==> src/rtl/i2s_pkg.sv <==
// i2s_pkg: shared word width default and receiver state type
package i2s_pkg;

    localparam int WORD_W_DEF = 32;

    typedef enum logic [1:0] {
        HUNT  = 2'd0,
        LEFT  = 2'd1,
        RIGHT = 2'd2
    } state_t;

endpackage

==> src/rtl/i2s_shift_in_if.sv <==
// i2s_shift_in_if: FIFO-side write bus carrying one stereo frame per strobe
interface i2s_shift_in_if
    import i2s_pkg::*;
#(
    parameter int WORD_W = WORD_W_DEF
);

    logic [WORD_W-1:0] fifo_left_data;
    logic [WORD_W-1:0] fifo_right_data;
    logic              fifo_write;
    logic              fifo_full;

    modport master (
        output fifo_left_data,
        output fifo_right_data,
        output fifo_write,
        input  fifo_full
    );

    modport slave (
        input  fifo_left_data,
        input  fifo_right_data,
        input  fifo_write,
        output fifo_full
    );

endinterface

==> src/rtl/i2s_in_sync.sv <==
// i2s_in_sync: two-flop synchronizer for the three asynchronous I2S pins
module i2s_in_sync (
    input  logic       clk,
    input  logic       reset,
    input  logic [2:0] d,
    output logic [2:0] q
);

    logic [2:0] meta;

    // two capture stages; q is the first stage safe to use in clk logic
    always_ff @(posedge clk or posedge reset) begin
        if (reset) begin
            meta <= '0;
            q    <= '0;
        end else begin
            meta <= d;
            q    <= meta;
        end
    end

endmodule

==> src/rtl/i2s_shift_in.sv <==
// i2s_shift_in: I2S receiver assembling left/right words and writing whole frames to a FIFO
module i2s_shift_in
    import i2s_pkg::*;
#(
    parameter int WORD_W = WORD_W_DEF
) (
    input  logic           clk,
    input  logic           reset,
    input  logic           enable,
    input  logic           bclk,
    input  logic           lrclk,
    input  logic           data_in,
    input  logic           overflow_clr,
    output logic           overflow,
    i2s_shift_in_if.master fifo
);

    localparam int CNT_W = $clog2(WORD_W + 1);
    localparam logic [WORD_W-1:0] MSB = {1'b1, {(WORD_W-1){1'b0}}};

    logic [2:0]        sync_q;
    logic              bclk_d;
    logic              rise;
    logic              smp_v;
    logic              smp_lr;
    logic              smp_d;
    logic              prev_lr;
    state_t            state;
    state_t            state_n;
    logic [CNT_W-1:0]  cnt;
    logic [CNT_W-1:0]  cnt_n;
    logic [WORD_W-1:0] word;
    logic [WORD_W-1:0] word_n;
    logic [WORD_W-1:0] pend;
    logic [WORD_W-1:0] pend_n;
    logic [WORD_W-1:0] left;
    logic [WORD_W-1:0] left_n;
    logic [WORD_W-1:0] right;
    logic [WORD_W-1:0] right_n;
    logic [WORD_W-1:0] mask;
    logic [WORD_W-1:0] closed;
    logic              write;
    logic              write_n;
    logic              ovf_n;
    logic              act;
    logic              change;
    logic              done;

    i2s_in_sync u_sync (
        .clk   (clk),
        .reset (reset),
        .d     ({bclk, lrclk, data_in}),
        .q     (sync_q)
    );

    assign rise = sync_q[2] & ~bclk_d;

    // third bclk stage for edge detect, and one-cycle latch of lrclk/data on each bclk rise
    always_ff @(posedge clk or posedge reset) begin
        if (reset) begin
            bclk_d <= 1'b0;
            smp_v  <= 1'b0;
            smp_lr <= 1'b0;
            smp_d  <= 1'b0;
        end else begin
            bclk_d <= sync_q[2];
            smp_v  <= rise;
            smp_lr <= rise ? sync_q[1] : smp_lr;
            smp_d  <= rise ? sync_q[0] : smp_d;
        end
    end

    // slot assembly and frame state; lrclk history is tracked even when disabled so re-enable sees no false edge
    always_comb begin
        act     = enable & smp_v;
        change  = act & (smp_lr != prev_lr);
        mask    = (cnt < CNT_W'(WORD_W)) ? MSB >> cnt : '0;
        closed  = smp_d ? word | mask : word;
        done    = change & (state == RIGHT);
        state_n = state;
        pend_n  = pend;
        cnt_n   = change ? '0 : (act && mask != '0) ? cnt + 1'b1 : cnt;
        word_n  = change ? '0 : act ? closed : word;
        if (change) begin
            case (state)
                HUNT:    state_n = smp_lr ? HUNT : LEFT;
                LEFT: begin
                    state_n = RIGHT;
                    pend_n  = closed;
                end
                RIGHT:   state_n = LEFT;
                default: state_n = HUNT;
            endcase
        end
        if (!enable) begin
            state_n = HUNT;
            cnt_n   = '0;
            word_n  = '0;
        end
        write_n = done & ~fifo.fifo_full;
        left_n  = write_n ? pend : left;
        right_n = write_n ? closed : right;
        ovf_n   = (done & fifo.fifo_full) | (overflow & ~overflow_clr);
    end

    // state, word and output registers
    always_ff @(posedge clk or posedge reset) begin
        if (reset) begin
            state    <= HUNT;
            cnt      <= '0;
            word     <= '0;
            pend     <= '0;
            left     <= '0;
            right    <= '0;
            write    <= 1'b0;
            overflow <= 1'b0;
            prev_lr  <= 1'b0;
        end else begin
            state    <= state_n;
            cnt      <= cnt_n;
            word     <= word_n;
            pend     <= pend_n;
            left     <= left_n;
            right    <= right_n;
            write    <= write_n;
            overflow <= ovf_n;
            prev_lr  <= smp_v ? smp_lr : prev_lr;
        end
    end

    assign fifo.fifo_left_data  = left;
    assign fifo.fifo_right_data = right;
    assign fifo.fifo_write      = write;

endmodule

==> src/flat_wrapper.sv <==
// flat-port wrapper written by rule: the top's interface ports become plain ports
module i2s_shift_in_flat import i2s_pkg::*;
#(
    parameter int WORD_W = WORD_W_DEF
)
  (clk, reset, enable, bclk, lrclk, data_in, overflow_clr, overflow, fifo_fifo_left_data, fifo_fifo_right_data, fifo_fifo_write, fifo_fifo_full);
  i2s_shift_in_if #(.WORD_W(WORD_W)) fifo_i ();
  input  logic clk;
  input  logic reset;
  input  logic enable;
  input  logic bclk;
  input  logic lrclk;
  input  logic data_in;
  input  logic overflow_clr;
  output logic overflow;
  output wire logic [$bits(fifo_i.fifo_left_data)-1:0] fifo_fifo_left_data;
  output wire logic [$bits(fifo_i.fifo_right_data)-1:0] fifo_fifo_right_data;
  output wire logic [$bits(fifo_i.fifo_write)-1:0] fifo_fifo_write;
  input wire logic [$bits(fifo_i.fifo_full)-1:0] fifo_fifo_full;
  assign fifo_fifo_left_data = fifo_i.fifo_left_data;
  assign fifo_fifo_right_data = fifo_i.fifo_right_data;
  assign fifo_fifo_write = fifo_i.fifo_write;
  assign fifo_i.fifo_full = fifo_fifo_full;
  i2s_shift_in #(.WORD_W(WORD_W)) u_core (.clk(clk), .reset(reset), .enable(enable), .bclk(bclk), .lrclk(lrclk), .data_in(data_in), .overflow_clr(overflow_clr), .overflow(overflow), .fifo(fifo_i));
endmodule
==> config.mk <==
export PLATFORM = ihp-sg13g2
export DESIGN_NAME = i2s_shift_in_flat
export DESIGN_NICKNAME = d
export VERILOG_FILES = /design/src/rtl/i2s_pkg.sv /design/src/rtl/i2s_shift_in_if.sv /design/src/rtl/i2s_in_sync.sv /design/src/rtl/i2s_shift_in.sv /design/src/flat_wrapper.sv
export SDC_FILE = /design/constraint.sdc
export NUM_CORES = 1
export LEC_CHECK = 0
export ABC_CLOCK_PERIOD_IN_PS = 3800
export BUFFER_PORTS_ARGS = -buffer_cell sg13g2_buf_2
export CAP_MARGIN = 15
export CORE_MARGIN = 25
export CORE_UTILIZATION = 57
export CTS_CLUSTER_SIZE = 4
export DETAILED_ROUTE_END_ITERATION = 12
export PLACE_DENSITY_LB_ADDON = 0.15
export REMOVE_ABC_BUFFERS = 1
export SLEW_MARGIN = 10
export SYNTH_ARGS = -nofsm -noshare
export SYNTH_HDL_FRONTEND = slang
export SYNTH_SLANG_ARGS = --single-unit
==> constraint.sdc <==
create_clock -name clk -period 3.8 [get_ports clk]
set_input_delay 0.57 -clock clk [delete_from_list [all_inputs] [get_ports clk]]
set_output_delay 0.57 -clock clk [all_outputs]
set_load 0.01 [all_outputs]
==> ihp-sg13g2_excerpts/config.mk <==
# From ihp-sg13g2/config.mk (excerpt)
# The design's config.mk overrides what is set with ?=.
export DONT_USE_CELLS += \
sg13g2_lgcp_1 \
sg13g2_sighold \
sg13g2_slgcp_1 \
sg13g2_dfrbp_2
export CORE_MARGIN ?= 17.5
export PLACE_DENSITY ?= 0.65
export MIN_ROUTING_LAYER    ?= Metal2
export MAX_ROUTING_LAYER    ?= Metal5
==> ihp-sg13g2_excerpts/tech.lef <==
# From ihp-sg13g2/lef/sg13g2_tech.lef (excerpt)
LAYER Metal1
  TYPE ROUTING ;
  DIRECTION HORIZONTAL ;
  PITCH 0.42 ;
  WIDTH 0.16 ;
END Metal1
LAYER Metal2
  TYPE ROUTING ;
  DIRECTION VERTICAL ;
  PITCH 0.48 ;
  WIDTH 0.20 ;
END Metal2
LAYER Metal3
  TYPE ROUTING ;
  DIRECTION HORIZONTAL ;
  PITCH 0.42 ;
  WIDTH 0.20 ;
END Metal3
LAYER Metal4
  TYPE ROUTING ;
  DIRECTION VERTICAL ;
  PITCH 0.48 ;
  WIDTH 0.20 ;
END Metal4
LAYER Metal5
  TYPE ROUTING ;
  DIRECTION HORIZONTAL ;
  PITCH 0.42 ;
  WIDTH 0.20 ;
END Metal5
# From ihp-sg13g2/lef/sg13g2_stdcell.lef (excerpt)
SITE CoreSite
  CLASS CORE ;
  SIZE 0.48 BY 3.78 ;
END CoreSite
==> ihp-sg13g2_excerpts/setRC.tcl <==
# From ihp-sg13g2/setRC.tcl (excerpt)
# kohm/um and pF/um, for estimates until the routed wires are extracted.
set_layer_rc -layer Metal2 -resistance 2.53519E-03 -capacitance 1.69121E-04
set_layer_rc -layer Metal3 -resistance 1.54329E-03 -capacitance 1.82832E-04
set_layer_rc -layer Metal4 -resistance 6.31424E-04 -capacitance 1.66454E-04
set_layer_rc -layer Metal5 -resistance 6.84051E-04 -capacitance 8.57431E-05
set_wire_rc -signal -resistance 2.07259E-03 -capacitance 1.73072E-04
set_wire_rc -clock -resistance 2.48603E-03 -capacitance 1.44812E-04
==> ihp-sg13g2_excerpts/cells.lib <==
/* Parts of the Liberty data used for synthesis and timing (excerpt, values as in the source). It
   holds, for a selection of cell families, the type with the most total area after synthesis (run
   1). It also covers part of the worst setup path after synthesis (run 1). Some of that path's arcs
   have their delay table, with only the index points near the path's slews and loads. Of an arc's
   conditions, only those that set its delay on the path are kept. Everything else is left out. */
/* ihp-sg13g2/lib/sg13g2_stdcell_typ_1p20V_25C.lib */
library (sg13g2_stdcell_typ_1p20V_25C) {
  delay_model : table_lookup;
  capacitive_load_unit (1,pf);
  leakage_power_unit : "1pW";
  time_unit : "1ns";
  voltage_unit : "1V";
  nom_temperature : 25;
  nom_voltage : 1.2;
  operating_conditions (sg13g2_stdcell_typ_1p20V_25C) {
    process : 1;
    temperature : 25;
    voltage : 1.2;
  }
  lu_table_template (TIMING_DELAY_7x7ds1) {
    variable_1 : input_net_transition;
    variable_2 : total_output_net_capacitance;
  }
  cell (sg13g2_a21oi_1) {
    area : 9.072;
    cell_leakage_power : 114.477;
    pin (Y) {
      direction : "output";
      function : "!((A1*A2)+B1)";
      max_capacitance : 0.3;
    }
    pin (A1) {
      direction : "input";
      capacitance : 0.00301392;
    }
    pin (A2) {
      direction : "input";
      capacitance : 0.00304949;
    }
    pin (B1) {
      direction : "input";
      capacitance : 0.00287829;
    }
  }
  cell (sg13g2_buf_16) {
    area : 45.36;
    pin (X) {
      direction : "output";
      function : "A";
      max_capacitance : 4.8;
      timing () {
        related_pin : "A";
        timing_sense : positive_unate;
        timing_type : combinational;
        cell_rise (TIMING_DELAY_7x7ds1) {
          index_1 ("0.0186, 0.0966");
          index_2 ("0.001, 0.3744, 0.624");
          values ( \
            "0.0559696, 0.129942, 0.174003", \
            "0.09361, 0.168776, 0.212744" \
          );
        }
      }
    }
    pin (A) {
      direction : "input";
      capacitance : 0.0170499;
    }
  }
  cell (sg13g2_buf_8) {
    area : 23.5872;
    pin (X) {
      direction : "output";
      function : "A";
      max_capacitance : 2.4;
      timing () {
        related_pin : "A";
        timing_sense : positive_unate;
        timing_type : combinational;
        cell_rise (TIMING_DELAY_7x7ds1) {
          index_1 ("0.0966, 0.174, 0.3294");
          index_2 ("0.001, 0.1872");
          values ( \
            "0.0936785, 0.167695", \
            "0.118276, 0.194256", \
            "0.153844, 0.234287" \
          );
        }
      }
    }
    pin (A) {
      direction : "input";
      capacitance : 0.00856578;
    }
  }
  cell (sg13g2_dfrbpq_1) {
    area : 48.9888;
    cell_leakage_power : 510.516;
    pin (Q) {
      direction : "output";
      function : "IQ";
      max_capacitance : 0.3;
    }
    pin (CLK) {
      direction : "input";
      capacitance : 0.00276968;
    }
    pin (D) {
      direction : "input";
      capacitance : 0.00141962;
    }
    pin (RESET_B) {
      direction : "input";
      capacitance : 0.00508666;
    }
    ff (IQ,IQN) {
      clear : "RESET_B'";
      clocked_on : "CLK";
      next_state : "D";
    }
  }
  cell (sg13g2_mux2_1) {
    area : 18.144;
    cell_leakage_power : 246.339;
    pin (X) {
      direction : "output";
      function : "(!S*A0)+(S*A1)";
      max_capacitance : 0.3;
      timing () {
        related_pin : "S";
        timing_sense : negative_unate;
        timing_type : combinational;
        when : "(A0 * !A1)";
        cell_fall (TIMING_DELAY_7x7ds1) {
          index_1 ("0.0186, 0.0966");
          index_2 ("0.001, 0.0234");
          values ( \
            "0.138607, 0.204684", \
            "0.171992, 0.237997" \
          );
        }
      }
    }
    pin (A0) {
      direction : "input";
      capacitance : 0.00278055;
    }
    pin (A1) {
      direction : "input";
      capacitance : 0.00288461;
    }
    pin (S) {
      direction : "input";
      capacitance : 0.00505031;
    }
  }
  cell (sg13g2_nand2_2) {
    area : 10.8864;
    pin (Y) {
      direction : "output";
      function : "!(A*B)";
      max_capacitance : 0.6;
      timing () {
        related_pin : "A";
        timing_sense : negative_unate;
        timing_type : combinational;
        cell_fall (TIMING_DELAY_7x7ds1) {
          index_1 ("0.0186, 0.0966");
          index_2 ("0.001, 0.0468");
          values ( \
            "0.027759, 0.128487", \
            "0.0486642, 0.169885" \
          );
        }
      }
    }
    pin (A) {
      direction : "input";
      capacitance : 0.00559162;
    }
    pin (B) {
      direction : "input";
      capacitance : 0.00571313;
    }
  }
  cell (sg13g2_nor4_2) {
    area : 21.7728;
    pin (Y) {
      direction : "output";
      function : "!(A+B+C+D)";
      max_capacitance : 0.6;
      timing () {
        related_pin : "C";
        timing_sense : negative_unate;
        timing_type : combinational;
        cell_rise (TIMING_DELAY_7x7ds1) {
          index_1 ("0.0186, 0.0966, 0.174");
          index_2 ("0.001, 0.0468, 0.078");
          values ( \
            "0.0914896, 0.366506, 0.550948", \
            "0.115165, 0.392629, 0.577629", \
            "0.13108, 0.416917, 0.602156" \
          );
        }
      }
    }
    pin (A) {
      direction : "input";
      capacitance : 0.00575888;
    }
    pin (B) {
      direction : "input";
      capacitance : 0.00571716;
    }
    pin (C) {
      direction : "input";
      capacitance : 0.00567206;
    }
    pin (D) {
      direction : "input";
      capacitance : 0.00553397;
    }
  }
}
The excerpt's cells in the synthesized netlist (run 1)
cells by type
  cell              count  area (um2)
  dfrbpq_1          149    7299.3
  a21oi_1           84     762.0
  mux2_1            35     635.0
  buf_8             12     283.0
  buf_16            6      272.2
  nor4_2            2      43.5
  nand2_2           3      32.7
  other types (24)  245    2108.3
  total             536    11436.1

Worst setup path after synthesis (run 1), arc by arc
OpenSTA, ideal clock, no wires.

launch
  kind = input port to flip-flop
  input arrival = 0.5700 ns

arcs
  cell     pins  edges       input slew (ns)  load (pF)  cell delay (ns)  output arrival (ns)
  nand2_2  A->Y  rise->fall  0.0000           0.0195     0.0614           0.6314
  nor4_2   C->Y  fall->rise  0.0724           0.0087     0.1544           0.7858
  buf_8    A->X  rise->rise  0.1390           0.0868     0.1418           0.9276
  buf_16   A->X  rise->rise  0.0598           0.0877     0.0932           1.0208
  mux2_1   S->X  rise->fall  0.0372           0.0014     0.1478           1.1686

at the end point
  data arrival time = 1.1686 ns
  data required time = 3.6782 ns
  setup slack = 2.5096 ns

==> metrics.log, run 1 <==
INFO  metric drv_fanout = 1
INFO  metric worst-path-buf-inv = 3
INFO  metric globalRouteTotalUtil = 6.87%
INFO  metric min_clock_period_post_route = around 1.8 ns
INFO  metric path_max_fanout = 8
INFO  metric class_of_the_tightest_hold_or_removal_check = reg -> reg
INFO  metric routed-wl-metal4 = approximately 210 um
INFO  metric chip_height = around 190 um
INFO  metric insertedDiodeCount = 0
INFO  metric metal3RoutedLength = 7.84 mm
INFO  metric timing.critical_path.arrival = around 2.0 ns
INFO  metric detail_route.wl_per_cell = 26.6 um
INFO  metric clock_transition_time_at_the_flip_flop_clock_pins_of_the_worst_setup_and_hold_paths = 0.02 ns
INFO  metric power_switching_share = between 10% and 20%
INFO  metric crit_start = u_core.smp_lr
INFO  metric p_int = around 3.6 mW
INFO  metric final_core_utilization = 67.7%
INFO  metric buffer_ports.inserted = 73
INFO  metric timing.reg2reg.setup_slack = 2.05 ns
INFO  metric count_of_vias_placed_by_the_detailed_router = 4205
INFO  metric vdd_ir_drop_max = 4940 uV
INFO  metric layout.area.seq = between 7000 and 8000 um^2
INFO  metric setup.worst_path.end_class = flop
INFO  metric hpwl = ~13 mm
INFO  metric final_period_utilization = roughly 46%
INFO  metric floorplan.rows = 37
INFO  metric ioPinCount = 74
INFO  metric drt_first_iter_violations = 221
INFO  metric crit_top_cell = buf_1
INFO  metric worst_path_max_delay_cell = nor4_2
INFO  metric cp_top_family = buffers and inverters
INFO  metric hold_path_startpoint = u_core.u_sync.meta[1]
INFO  metric synthesis.instances = 536
INFO  metric pwr-share-seq = 54.5%
INFO  metric cts_hold_repair.buffers = 0
INFO  metric timing_max_transition_violations_final = 0
INFO  metric grt_setup_unrepaired = no
INFO  metric worst-slew-pin-transition = between 0.4 and 0.5 ns
INFO  metric critical-path-max-stage-delay = 0.34 ns
INFO  metric static-leakage-power = between 400 and 500 nW
INFO  metric clk_root_buffer_cell = buf_8
INFO  metric cap_viol_max_count = 0
INFO  metric max_clock_freq = 570 MHz
INFO  metric clkSinkCount = approximately 150
INFO  metric path_cells = xnor2_1, nor4_2, buf_1, buf_1, buf_1, mux2_1
INFO  metric antenna_violations_before_repair = 0
INFO  metric vias_per_cell = 6.08
INFO  metric start_kind = flop
INFO  metric total_negative_setup_slack = 0 ns
INFO  metric finalWirelength = 18.4 mm
INFO  metric wl_metal2 = 10.3 mm
INFO  metric drc_errors = 0
INFO  metric nNetsFinal = 691
INFO  metric grt_pass1_wl = 29.3 mm
INFO  metric synth_seq_cells = around 150
INFO  metric h-tree-depth = 5
INFO  metric timing.setup.critical_path_class = reg -> reg
INFO  metric grt_pass1_vias = between 4k and 5k
INFO  metric layout_commonest_cell = dfrbpq_1
INFO  metric gp_routability_congestion = between 0.5 and 0.6
INFO  metric ys_warn_count = 1
INFO  metric fillers = 908
INFO  metric setup_viol = 0
INFO  metric post_synth.cell_area_avg = 21.3 um^2
INFO  metric clock_power_share = 42.1%
INFO  metric reg2reg_from = u_core.smp_lr
INFO  metric violations = fanout limit
INFO  metric finalHoldViolCount = 0
INFO  metric netSwitchingPower = 676 uW
INFO  metric pin_count_of_the_biggest_net_entering_global_routing = 17
INFO  metric postRouteAntennaNets = 0
INFO  metric num_cts_buffers = 49
INFO  metric worst_skew_pair.late_latency = between 0.3 and 0.4 ns
INFO  metric status = finished, violations left
INFO  metric cts-resized-gates = 0
INFO  metric tap-cell-count = 0
INFO  metric combinationalPowerShare = 3.4%
INFO  metric clock_skew = 0.0137 ns
INFO  metric start_util = 57.9%
INFO  metric multi_input_area = 3360 um^2
INFO  metric synth_area = 11400 um^2
INFO  metric layout_common_cells = dfrbpq_1, a21oi_1, nor2_1
INFO  metric p_per_area = 320 nW/um^2
INFO  metric max-slew-margin-rel = 83.5%
INFO  metric drt_pass1_iterations = 4
INFO  metric required = 4.06 ns
INFO  metric die_width = 192 um
INFO  metric fp.dieArea = roughly 37000 um^2
INFO  metric synthToLayoutAreaGrowth = 16.9%
INFO  metric cts_tree = done
INFO  metric global_route.overflow_total = 0
INFO  metric clk_path_buf_depth = 3
INFO  metric synth_cell_types = 31
INFO  metric floorplan_core_area = 19700 um^2
INFO  metric synth_seq_area_share = 63.8%
INFO  metric postCtsSetupRepairBufs = 0
INFO  metric proportion_of_layout_cells_with_a_drive_suffix_above_1 = between 20% and 30%
routing by layer:
metal   share of wire (%)  track usage (%)  vias up
Metal2                 56             17.6     1937
Metal5                  0                0        -
Metal4                1.1                0        0
Metal1                  -                -     2236
Metal3                 43             10.7       32
layout make-up:
class,instances,share of cell area (%)
Clock inverter,11,0.448
Clock buffer,49,11.2
Inverter,12,0.489
Multi-Input combinational cell,341,25.1
Timing Repair Buffer,130,8.07
Sequential cell,149,54.6
Yosys cell counts:
cell type,count,share of area (%)
inv_1,12,0.57
a21oi_1,84,6.7
nand3b_1,2,0.22
xnor2_1,4,0.51
and2_1,1,0.079
buf_16,6,2.4
and4_1,1,0.13
o21ai_1,33,2.6
nand3_1,3,0.24
nor2_2,3,0.29
a22oi_1,2,0.19
a21o_1,1,0.11
a21oi_2,14,1.8
dfrbpq_1,149,64
nand2b_1,7,0.56
buf_4,4,0.51
buf_1,7,0.44
nor2_1,80,5.1
buf_2,5,0.40
buf_8,12,2.5
nor4_1,1,0.095
or3_1,1,0.11
nor3_1,6,0.48
nand4_1,1,0.095
nand2_1,45,2.9
mux2_1,35,5.6
xor2_1,3,0.38
nand2_2,3,0.29
nor2b_1,7,0.56
or2_1,2,0.16
nor4_2,2,0.38
state kept, by name, summed over array words and instances, names as in the netlist, 2 cells and up:
signal,flops
u_core.fifo.fifo_left_data,32
u_core.fifo.fifo_right_data,32
u_core.pend,32
u_core.word,32
u_core.cnt,6
u_core.u_sync.meta,3
u_core.u_sync.q,3
u_core.state,2
stage by stage:
stage / power [mW] / worst slack [ns] / instances / hold WS, ns / instance area [um^2]
final: 4.27 / 2.05 / 692 / 0.191 / 13400
after global routing: 4.40 / 1.92 / 692 / 0.192 / 13400
after CTS: 4.29 / 2.02 / 692 / 0.190 / 13400
after detailed placement: 2.49 / 1.74 / 632 / 0.184 / 11800
after global placement: 2.48 / 1.75 / 632 / 0.185 / 11800
after floorplan: 2.45 / 0.0978 / 502 / 0.184 / 10700
cell families after synthesis:
group	after synthesis	synth area share [%]
mux	35	5.55
simple gates	165	11.6
buf+inv	46	6.77
flops	149	63.8
xor+xnor	7	0.888
compound gates	134	11.4
path summary, 6_finish.rpt:
kind / end / depth (start not counted)
min in group asynchronous: u_core.fifo.fifo_right_data[31] / 2
max in group asynchronous: u_core.word[0] / 6
setup reg to reg: u_core.fifo.fifo_left_data[24] / 6
hold / removal: u_core.u_sync.q[1] / 0
setup / recovery: u_core.fifo.fifo_left_data[24] / 6
hold reg to reg: u_core.u_sync.q[1] / 0
power by group through the flow:
| stage | registers (mW) | logic, mW | clock network [mW] |
|---|---|---|---|
| finish | 2.33 | 0.146 | 1.80 |
| global route | 2.34 | 0.167 | 1.89 |
| CTS | 2.33 | 0.148 | 1.82 |
| detailed placement | 2.35 | 0.145 | 0 |
| global placement | 2.34 | 0.140 | 0 |
| floorplan | 2.35 | 0.0986 | 0 |
Note: power is estimated with default switching activity, not from simulation.
==> inputs of run 2 (changes only) <==
--- a/config.mk
+++ b/config.mk
@@ -5,7 +5,7 @@
 export SDC_FILE = /design/constraint.sdc
 export NUM_CORES = 1
 export LEC_CHECK = 0
-export ABC_CLOCK_PERIOD_IN_PS = 3800
+export ABC_CLOCK_PERIOD_IN_PS = 1720
 export BUFFER_PORTS_ARGS = -buffer_cell sg13g2_buf_2
 export CAP_MARGIN = 15
 export CORE_MARGIN = 25
==> constraint.sdc (replaced) <==
create_clock -name clk -period 1.72 [get_ports clk]
set_input_delay 0.258 -clock clk [delete_from_list [all_inputs] [get_ports clk]]
set_output_delay 0.258 -clock clk [all_outputs]
set_load 0.01 [all_outputs]
==> metrics.log, run 2 (same netlist as run 1, synthesis figures left out) <==
INFO  metric vias_per_cell = 6.08 (about the same)
INFO  metric start_util = 57.9% (unchanged)
INFO  metric clock_power_share = 41.9% (was 42.1%)
INFO  metric chip_height = 192 um (unchanged)
INFO  metric cap_viol_max_count = 0 (unchanged)
INFO  metric synthToLayoutAreaGrowth = 18.5% (was 16.9%)
INFO  metric timing_max_transition_violations_final = 0 (unchanged)
INFO  metric postRouteAntennaNets = 0 (unchanged)
INFO  metric pwr-share-seq = 54.6% (was 54.5%)
INFO  metric cts_tree = done (unchanged)
INFO  metric ioPinCount = 74 (unchanged)
INFO  metric proportion_of_layout_cells_with_a_drive_suffix_above_1 = 21.8% (was 21.1%)
INFO  metric cts_hold_repair.buffers = 3 (was 0)
INFO  metric antenna_violations_before_repair = 0 (unchanged)
INFO  metric gp_routability_congestion = 0.504 (was 0.503)
INFO  metric p_int = 7.95 mW (was 3.60 mW)
INFO  metric insertedDiodeCount = 0 (unchanged)
INFO  metric fp.dieArea = 36700 um^2 (unchanged)
INFO  metric count_of_vias_placed_by_the_detailed_router = 4300 (was 4205)
INFO  metric finalWirelength = 18.9 mm (was 18.4 mm)
INFO  metric clk_root_buffer_cell = buf_8 (unchanged)
INFO  metric tap-cell-count = 0 (unchanged)
INFO  metric worst_skew_pair.late_latency = 0.37 ns (about the same)
INFO  metric setup.worst_path.end_class = flop (unchanged)
INFO  metric drv_fanout = 1 (unchanged)
INFO  metric netSwitchingPower = 1.48 mW (was 676 uW)
INFO  metric pin_count_of_the_biggest_net_entering_global_routing = 17 (unchanged)
INFO  metric placed_cell_area = 11900 um^2 (was 11800 um^2)
INFO  metric detail_route.wl_per_cell = 26.8 um (was 26.6 um)
INFO  metric placement.setup.worst_slack = 0.284 ns (was 1.74 ns)
INFO  metric status = finished, violations left (unchanged)
INFO  metric multi_input_area = 3360 um^2 (unchanged)
INFO  metric class_of_the_tightest_hold_or_removal_check = in -> reg (was reg -> reg)
INFO  metric p_per_area = 695 nW/um^2 (was 320 nW/um^2)
INFO  metric setup_slack = 0.293 ns (was 2.05 ns)
INFO  metric layout_common_cells = dfrbpq_1, a21oi_1, nor2_1, buf_2, buf_1 (was dfrbpq_1, a21oi_1, nor2_1)
INFO  metric clk_path_buf_depth = 3 (unchanged)
INFO  metric critical-path-max-stage-delay = 0.25 ns (was 0.34 ns)
INFO  metric static-leakage-power = 492 nW (was 498 nW)
INFO  metric timing.critical_path.arrival = 1.67 ns (was 2.01 ns)
INFO  metric clkSinkCount = 149 (unchanged)
INFO  metric finalHoldViolCount = 0 (unchanged)
INFO  metric max-slew-margin-rel = 84.3% (was 83.5%)
INFO  metric hpwl = 14.0 mm (was 13.4 mm)
INFO  metric buffer_ports.inserted = 73 (unchanged)
INFO  metric clock_transition_time_at_the_flip_flop_clock_pins_of_the_worst_setup_and_hold_paths = 0.02 ns (about the same)
INFO  metric layout.area.seq = 7300 um^2 (unchanged)
INFO  metric combinationalPowerShare = 3.5% (was 3.4%)
INFO  metric global_route.overflow_total = 0 (unchanged)
INFO  metric start_kind = flop (unchanged)
INFO  metric fillers = 878 (was 908)
INFO  metric floorplan_core_area = 19700 um^2 (unchanged)
INFO  metric drc_errors = 0 (unchanged)
INFO  metric timing.setup.critical_path_class = reg -> reg (unchanged)
INFO  metric final_period_utilization = 82.9% (was 46.2%)
INFO  metric num_cts_buffers = 49 (unchanged)
INFO  metric floorplan.rows = 37 (unchanged)
INFO  metric globalRouteTotalUtil = 7.23% (was 6.87%)
INFO  metric min_clock_period_post_route = 1.43 ns (was 1.75 ns)
INFO  metric cp_top_family = buffers and inverters (unchanged)
INFO  metric vdd_ir_drop_max = 10500 uV (was 4940 uV)
INFO  metric grt_pass1_vias = 4619 (was 4450)
INFO  metric grt_pass1_wl = 30.6 mm (was 29.3 mm)
INFO  metric worst_path_max_delay_cell = nor4_2 (unchanged)
INFO  metric hold_slack = 0.0868 ns (was 0.191 ns)
INFO  metric nNetsFinal = 706 (was 691)
INFO  metric violations = fanout limit (unchanged)
INFO  metric h-tree-depth = 5 (unchanged)
INFO  metric postCtsSetupRepairBufs = 0 (unchanged)
INFO  metric clock_skew = 0.00740 ns (was 0.0137 ns)
INFO  metric drt_first_iter_violations = 236 (was 221)
INFO  metric die_width = 192 um (unchanged)
INFO  metric layout_commonest_cell = dfrbpq_1 (unchanged)
INFO  metric final_core_utilization = 68.7% (was 67.7%)
INFO  metric power_switching_share = 15.6% (was 15.8%)
INFO  metric cts-resized-gates = 0 (unchanged)
INFO  metric path_max_fanout = 8 (unchanged)
INFO  metric drt_pass1_iterations = 4 (unchanged)
INFO  metric required = 1.96 ns (was 4.06 ns)
INFO  metric max_clock_freq = 701 MHz (was 570 MHz)
INFO  metric setup_viol = 0 (unchanged)
INFO  metric grt_setup_unrepaired = no (unchanged)
INFO  metric worst-path-buf-inv = 3 (unchanged)
INFO  metric worst-slew-pin-transition = 0.394 ns (was 0.413 ns)
INFO  metric post_route_cell_area = 13600 um^2 (was 13400 um^2)
INFO  metric path_cells = xnor2_1, nor4_2, buf_4, buf_2, buf_1, nor2_1, a21oi_1 (was xnor2_1, nor4_2, buf_1, buf_1, buf_1, mux2_1)
[run 2: cell types whose count changed in the layout (fill, tap and decap cells not counted), sizes merged]
cell	delta
buf	+12
dlygate4sd3	+3
[run 2: cell type report]
class                   instances  area share (%)
inverters                      12           0.482
multi-input cells             341            24.8
clock inverters                11           0.442
repair buffers                145            9.33
flip-flops and latches        149            53.8
clock buffers                  49            11.1
[run 2: worst min-delay path, stage by stage]
cell and delay, ns:
buf_2 0.07, a22oi_1 0.06, inv_1 0.03
[run 2: power by group through the flow]
stage          clock network, mW  logic (mW)  registers, mW
2_1_floorplan                  0       0.218           5.19
3_3_place_gp                   0       0.314           5.18
3_5_place_dp                   0       0.325           5.18
4_1_cts                     3.99       0.334           5.15
5_1_grt                     4.15       0.381           5.16
6_report                    3.95       0.330           5.14
[run 2: worst paths after layout]
check,startpoint,endpoint,slack [ns],depth (start not counted)
worst max-delay path,u_core.smp_lr,u_core.fifo.fifo_right_data[8],0.29,7
worst min-delay path,fifo_fifo_full,u_core.overflow,0.09,3
worst max register to register,u_core.smp_lr,u_core.fifo.fifo_right_data[8],0.29,7
worst min register to register,u_core.u_sync.meta[1],u_core.u_sync.q[1],0.19,0
max in group asynchronous,reset,u_core.fifo.fifo_left_data[26],0.95,4
min in group asynchronous,reset,u_core.fifo.fifo_left_data[16],0.35,3
[run 2: per-stage QoR]
step	cells	setup TNS, ns	power [mW]
final	707	0	9.43
after global routing	707	0	9.70
after CTS	707	0	9.47
after detailed placement	644	0	5.51
after global placement	644	0	5.49
after floorplan	502	-312.62	5.40
[run 2: metal layers]
layer   routed length, um  share of wire (%)  vias up  GRT usage (%)
Metal5                  0                  0        -              0
Metal4                316                1.7        0              0
Metal3               8140                 43       57           11.3
Metal2              10500                 55     1972           18.4
Metal1                  -                  -     2271              -
==> inputs of run 3 (changes only) <==
--- a/config.mk
+++ b/config.mk
@@ -5,11 +5,12 @@
 export SDC_FILE = /design/constraint.sdc
 export NUM_CORES = 1
 export LEC_CHECK = 0
-export ABC_CLOCK_PERIOD_IN_PS = 1720
+export ABC_AREA = 1
+export ABC_CLOCK_PERIOD_IN_PS = 1200
 export BUFFER_PORTS_ARGS = -buffer_cell sg13g2_buf_2
 export CAP_MARGIN = 15
 export CORE_MARGIN = 25
-export CORE_UTILIZATION = 57
+export CORE_UTILIZATION = 52
 export CTS_CLUSTER_SIZE = 4
 export DETAILED_ROUTE_END_ITERATION = 12
 export PLACE_DENSITY_LB_ADDON = 0.15
==> constraint.sdc (replaced) <==
create_clock -name clk -period 1.2 [get_ports clk]
set_input_delay 0.18 -clock clk [delete_from_list [all_inputs] [get_ports clk]]
set_output_delay 0.18 -clock clk [all_outputs]
set_load 0.01 [all_outputs]
==> metrics.log, run 3 <==
INFO  metric finalWirelength = 22.1 mm (was 18.9 mm)
INFO  metric static-leakage-power = 578 nW (was 492 nW)
INFO  metric path_max_fanout = 7 (was 8)
INFO  metric grt_pass1_vias = 5534 (was 4619)
INFO  metric crit_start = u_core.smp_lr (unchanged)
INFO  metric synth_cell_types = 24 (was 31)
INFO  metric clk_root_buffer_cell = buf_8 (unchanged)
INFO  metric setup.worst_path.end_class = flop (unchanged)
INFO  metric start_util = 53.7% (was 57.9%)
INFO  metric count_of_vias_placed_by_the_detailed_router = 5216 (was 4300)
INFO  metric chip_height = 202 um (was 192 um)
INFO  metric clkSinkCount = 149 (unchanged)
INFO  metric vdd_ir_drop_max = 26500 uV (was 10500 uV)
INFO  metric timing_max_transition_violations_final = 0 (unchanged)
INFO  metric final_core_utilization = 66.4% (was 68.7%)
INFO  metric start_kind = flop (unchanged)
INFO  metric die_width = 202 um (was 192 um)
INFO  metric detail_route.wl_per_cell = 24.0 um (was 26.8 um)
INFO  metric finalHoldViolCount = 0 (unchanged)
INFO  metric synth_seq_area_share = 61.0% (was 63.8%)
INFO  metric fillers = 1052 (was 878)
INFO  metric clock_skew = 0.00763 ns (was 0.00740 ns)
INFO  metric pin_count_of_the_biggest_net_entering_global_routing = 17 (unchanged)
INFO  metric timing.setup.critical_path_class = reg -> reg (unchanged)
INFO  metric drc_errors = 0 (unchanged)
INFO  metric min_clock_period_post_route = 1.23 ns (was 1.43 ns)
INFO  metric hold_path_startpoint = fifo_fifo_full (unchanged)
INFO  metric layout_commonest_cell = nand2_1 (was dfrbpq_1)
INFO  metric yosys.area.top_type = dfrbpq_1 (unchanged)
INFO  metric synthesis.instances = 718 (was 536)
INFO  metric tap-cell-count = 0 (unchanged)
INFO  metric proportion_of_layout_cells_with_a_drive_suffix_above_1 = 20.2% (was 21.8%)
INFO  metric synth_area = 12000 um^2 (was 11400 um^2)
INFO  metric cap_viol_max_count = 0 (unchanged)
INFO  metric placement.setup.worst_slack = 0.0205 ns (was 0.284 ns)
INFO  metric gp_routability_congestion = 0.496 (was 0.504)
INFO  metric total_power = 12.8 mW (was 9.43 mW)
INFO  metric clk_path_buf_depth = 3 (unchanged)
INFO  metric status = finished, violations left (unchanged)
INFO  metric insertedDiodeCount = 0 (unchanged)
INFO  metric post_synth.cell_area_avg = 16.7 um^2 (was 21.3 um^2)
INFO  metric max-slew-margin-rel = 90.7% (was 84.3%)
INFO  metric netlist_top_cells_area = dfrbpq_1, nand2_1, buf_8 (was dfrbpq_1, a21oi_1, mux2_1)
INFO  metric num_cts_buffers = 49 (unchanged)
INFO  metric post-synth-top-count-cell = nand2_1 (was dfrbpq_1)
INFO  metric worst_skew_pair.late_latency = 0.37 ns (about the same)
INFO  metric floorplan_core_area = 22300 um^2 (was 19700 um^2)
INFO  metric setup_slack = -0.0263 ns (was 0.293 ns)
INFO  metric floorplan.rows = 39 (was 37)
INFO  metric buffer_ports.inserted = 73 (unchanged)
INFO  metric layout_common_cells = nand2_1, dfrbpq_1, buf_2 (was dfrbpq_1, a21oi_1, nor2_1, buf_2, buf_1)
INFO  metric drt_first_iter_violations = 240 (was 236)
INFO  metric synth_common_cells = nand2_1, dfrbpq_1, inv_1 (was dfrbpq_1, a21oi_1, nor2_1)
INFO  metric timing.critical_path.arrival = 1.48 ns (was 1.67 ns)
INFO  metric nNetsFinal = 918 (was 706)
INFO  metric p_per_area = 864 nW/um^2 (was 695 nW/um^2)
INFO  metric antenna_violations_before_repair = 0 (unchanged)
INFO  metric postRouteAntennaNets = 0 (unchanged)
INFO  metric h-tree-depth = 5 (unchanged)
INFO  metric reg2reg_from = u_core.smp_lr (unchanged)
INFO  metric final_period_utilization = 102% (was 82.9%)
INFO  metric hpwl = 16.6 mm (was 14.0 mm)
INFO  metric fp.dieArea = 40700 um^2 (was 36700 um^2)
INFO  metric cts_tree = done (unchanged)
INFO  metric worst-slew-pin-transition = 0.233 ns (was 0.394 ns)
INFO  metric vias_per_cell = 5.68 (was 6.08)
INFO  metric drt_pass1_iterations = 4 (unchanged)
INFO  metric globalRouteTotalUtil = 7.39% (was 7.23%)
INFO  metric required = 1.45 ns (was 1.96 ns)
INFO  metric synth_seq_cells = 149 (unchanged)
INFO  metric grt_setup_unrepaired = yes (was no)
INFO  metric drv_fanout = 1 (unchanged)
INFO  metric grt_pass1_wl = 35.9 mm (was 30.6 mm)
INFO  metric ioPinCount = 74 (unchanged)
INFO  metric max_clock_freq = 815 MHz (was 701 MHz)
INFO  metric clock_transition_time_at_the_flip_flop_clock_pins_of_the_worst_setup_and_hold_paths = 0.03 ns (was 0.02 ns)
INFO  metric violations = fanout limit, setup timing (was fanout limit)
INFO  metric setup_viol = 14 (was 0)
INFO  metric class_of_the_tightest_hold_or_removal_check = in -> reg (unchanged)
INFO  metric synthToLayoutAreaGrowth = 23.7% (was 18.5%)
INFO  metric dominantRegCellSynth = dfrbpq_1 (unchanged)
INFO  metric yosys.area.top_type_share = 61.0% (was 63.8%)
INFO  metric ys_warn_count = 1 (unchanged)
INFO  metric global_route.overflow_total = 0 (unchanged)
run 3: metal layers:
metal   share of wire, %  routed length, um  GRT usage, %  up-vias
Metal1                 -                  -             -     2766
Metal2                53              11700          18.3     2379
Metal3                45               9900          11.9       71
Metal4               1.9                427             0        0
Metal5                 0                  0             0        -
run 3: area by class of cell:
type | instances | area (um^2) | area share, %
clock inverter | 11 | 59.9 | 0.405
sequential | 149 | 7300 | 49.3
inverter | 48 | 274 | 1.85
clock buffer | 49 | 1500 | 10.2
multi-input combinational | 486 | 3850 | 26.0
timing repair buffer | 176 | 1810 | 12.3
run 3: logic make-up (layout without fill, tap and decap cells):
family,count (synthesis),count (layout),share of synthesized area (%)
simple gates,443,443,28.1
flops,149,149,61.0
buf+inv,83,284,6.90
compound gates,39,39,3.43
xor+xnor,2,2,0.243
mux,2,2,0.303
run 3: path summary, 6_finish.rpt:
check / endpoint / depth (start not counted) / slack, ns
setup / recovery: u_core.fifo.fifo_left_data[10] / 8 / -0.03
hold / removal: u_core.overflow / 3 / 0.03
setup reg to reg: u_core.fifo.fifo_left_data[10] / 8 / -0.03
hold reg to reg: u_core.u_sync.q[1] / 0 / 0.19
max in group asynchronous: u_core.fifo.fifo_right_data[13] / 6 / 0.53
min in group asynchronous: u_core.fifo.fifo_right_data[7] / 3 / 0.19
run 3: critical path: stages, from the launching register on:
cell and delay (ns):
dfrbpq_1 0.23, xnor2_1 0.21, nor2_2 0.11, nand3_1 0.07
buf_4 0.10, buf_4 0.12, buf_1 0.15, nand2_1 0.08
nand2_1 0.04
run 3: through the flow:
stage	area (um^2)	cells	hold WS [ns]	setup TNS, ns
floorplan	11400	683	0.184	-319.34
finish	14800	919	0.0270	-0.188
detailed placement	13100	852	0.187	0
global placement	13100	851	0.186	0
CTS	14700	916	0.0176	0
global route	14800	919	0.0234	-2.29
run 3: repair_timing:
| action | CTS | global route |
|---|---|---|
| endpoints found under the setup margin | 0 | 55 |
| setup buffers | 0 | 3 |
| resized for setup | 0 | 9 |
| endpoints found under the hold margin | 4 | 0 |
| hold buffers | 4 | 0 |
run 3: where the power goes:
group / switching (mW) / internal, mW
sequential: 0.0206 / 6.76
combinational: 0.189 / 0.116
clock: 1.72 / 3.97
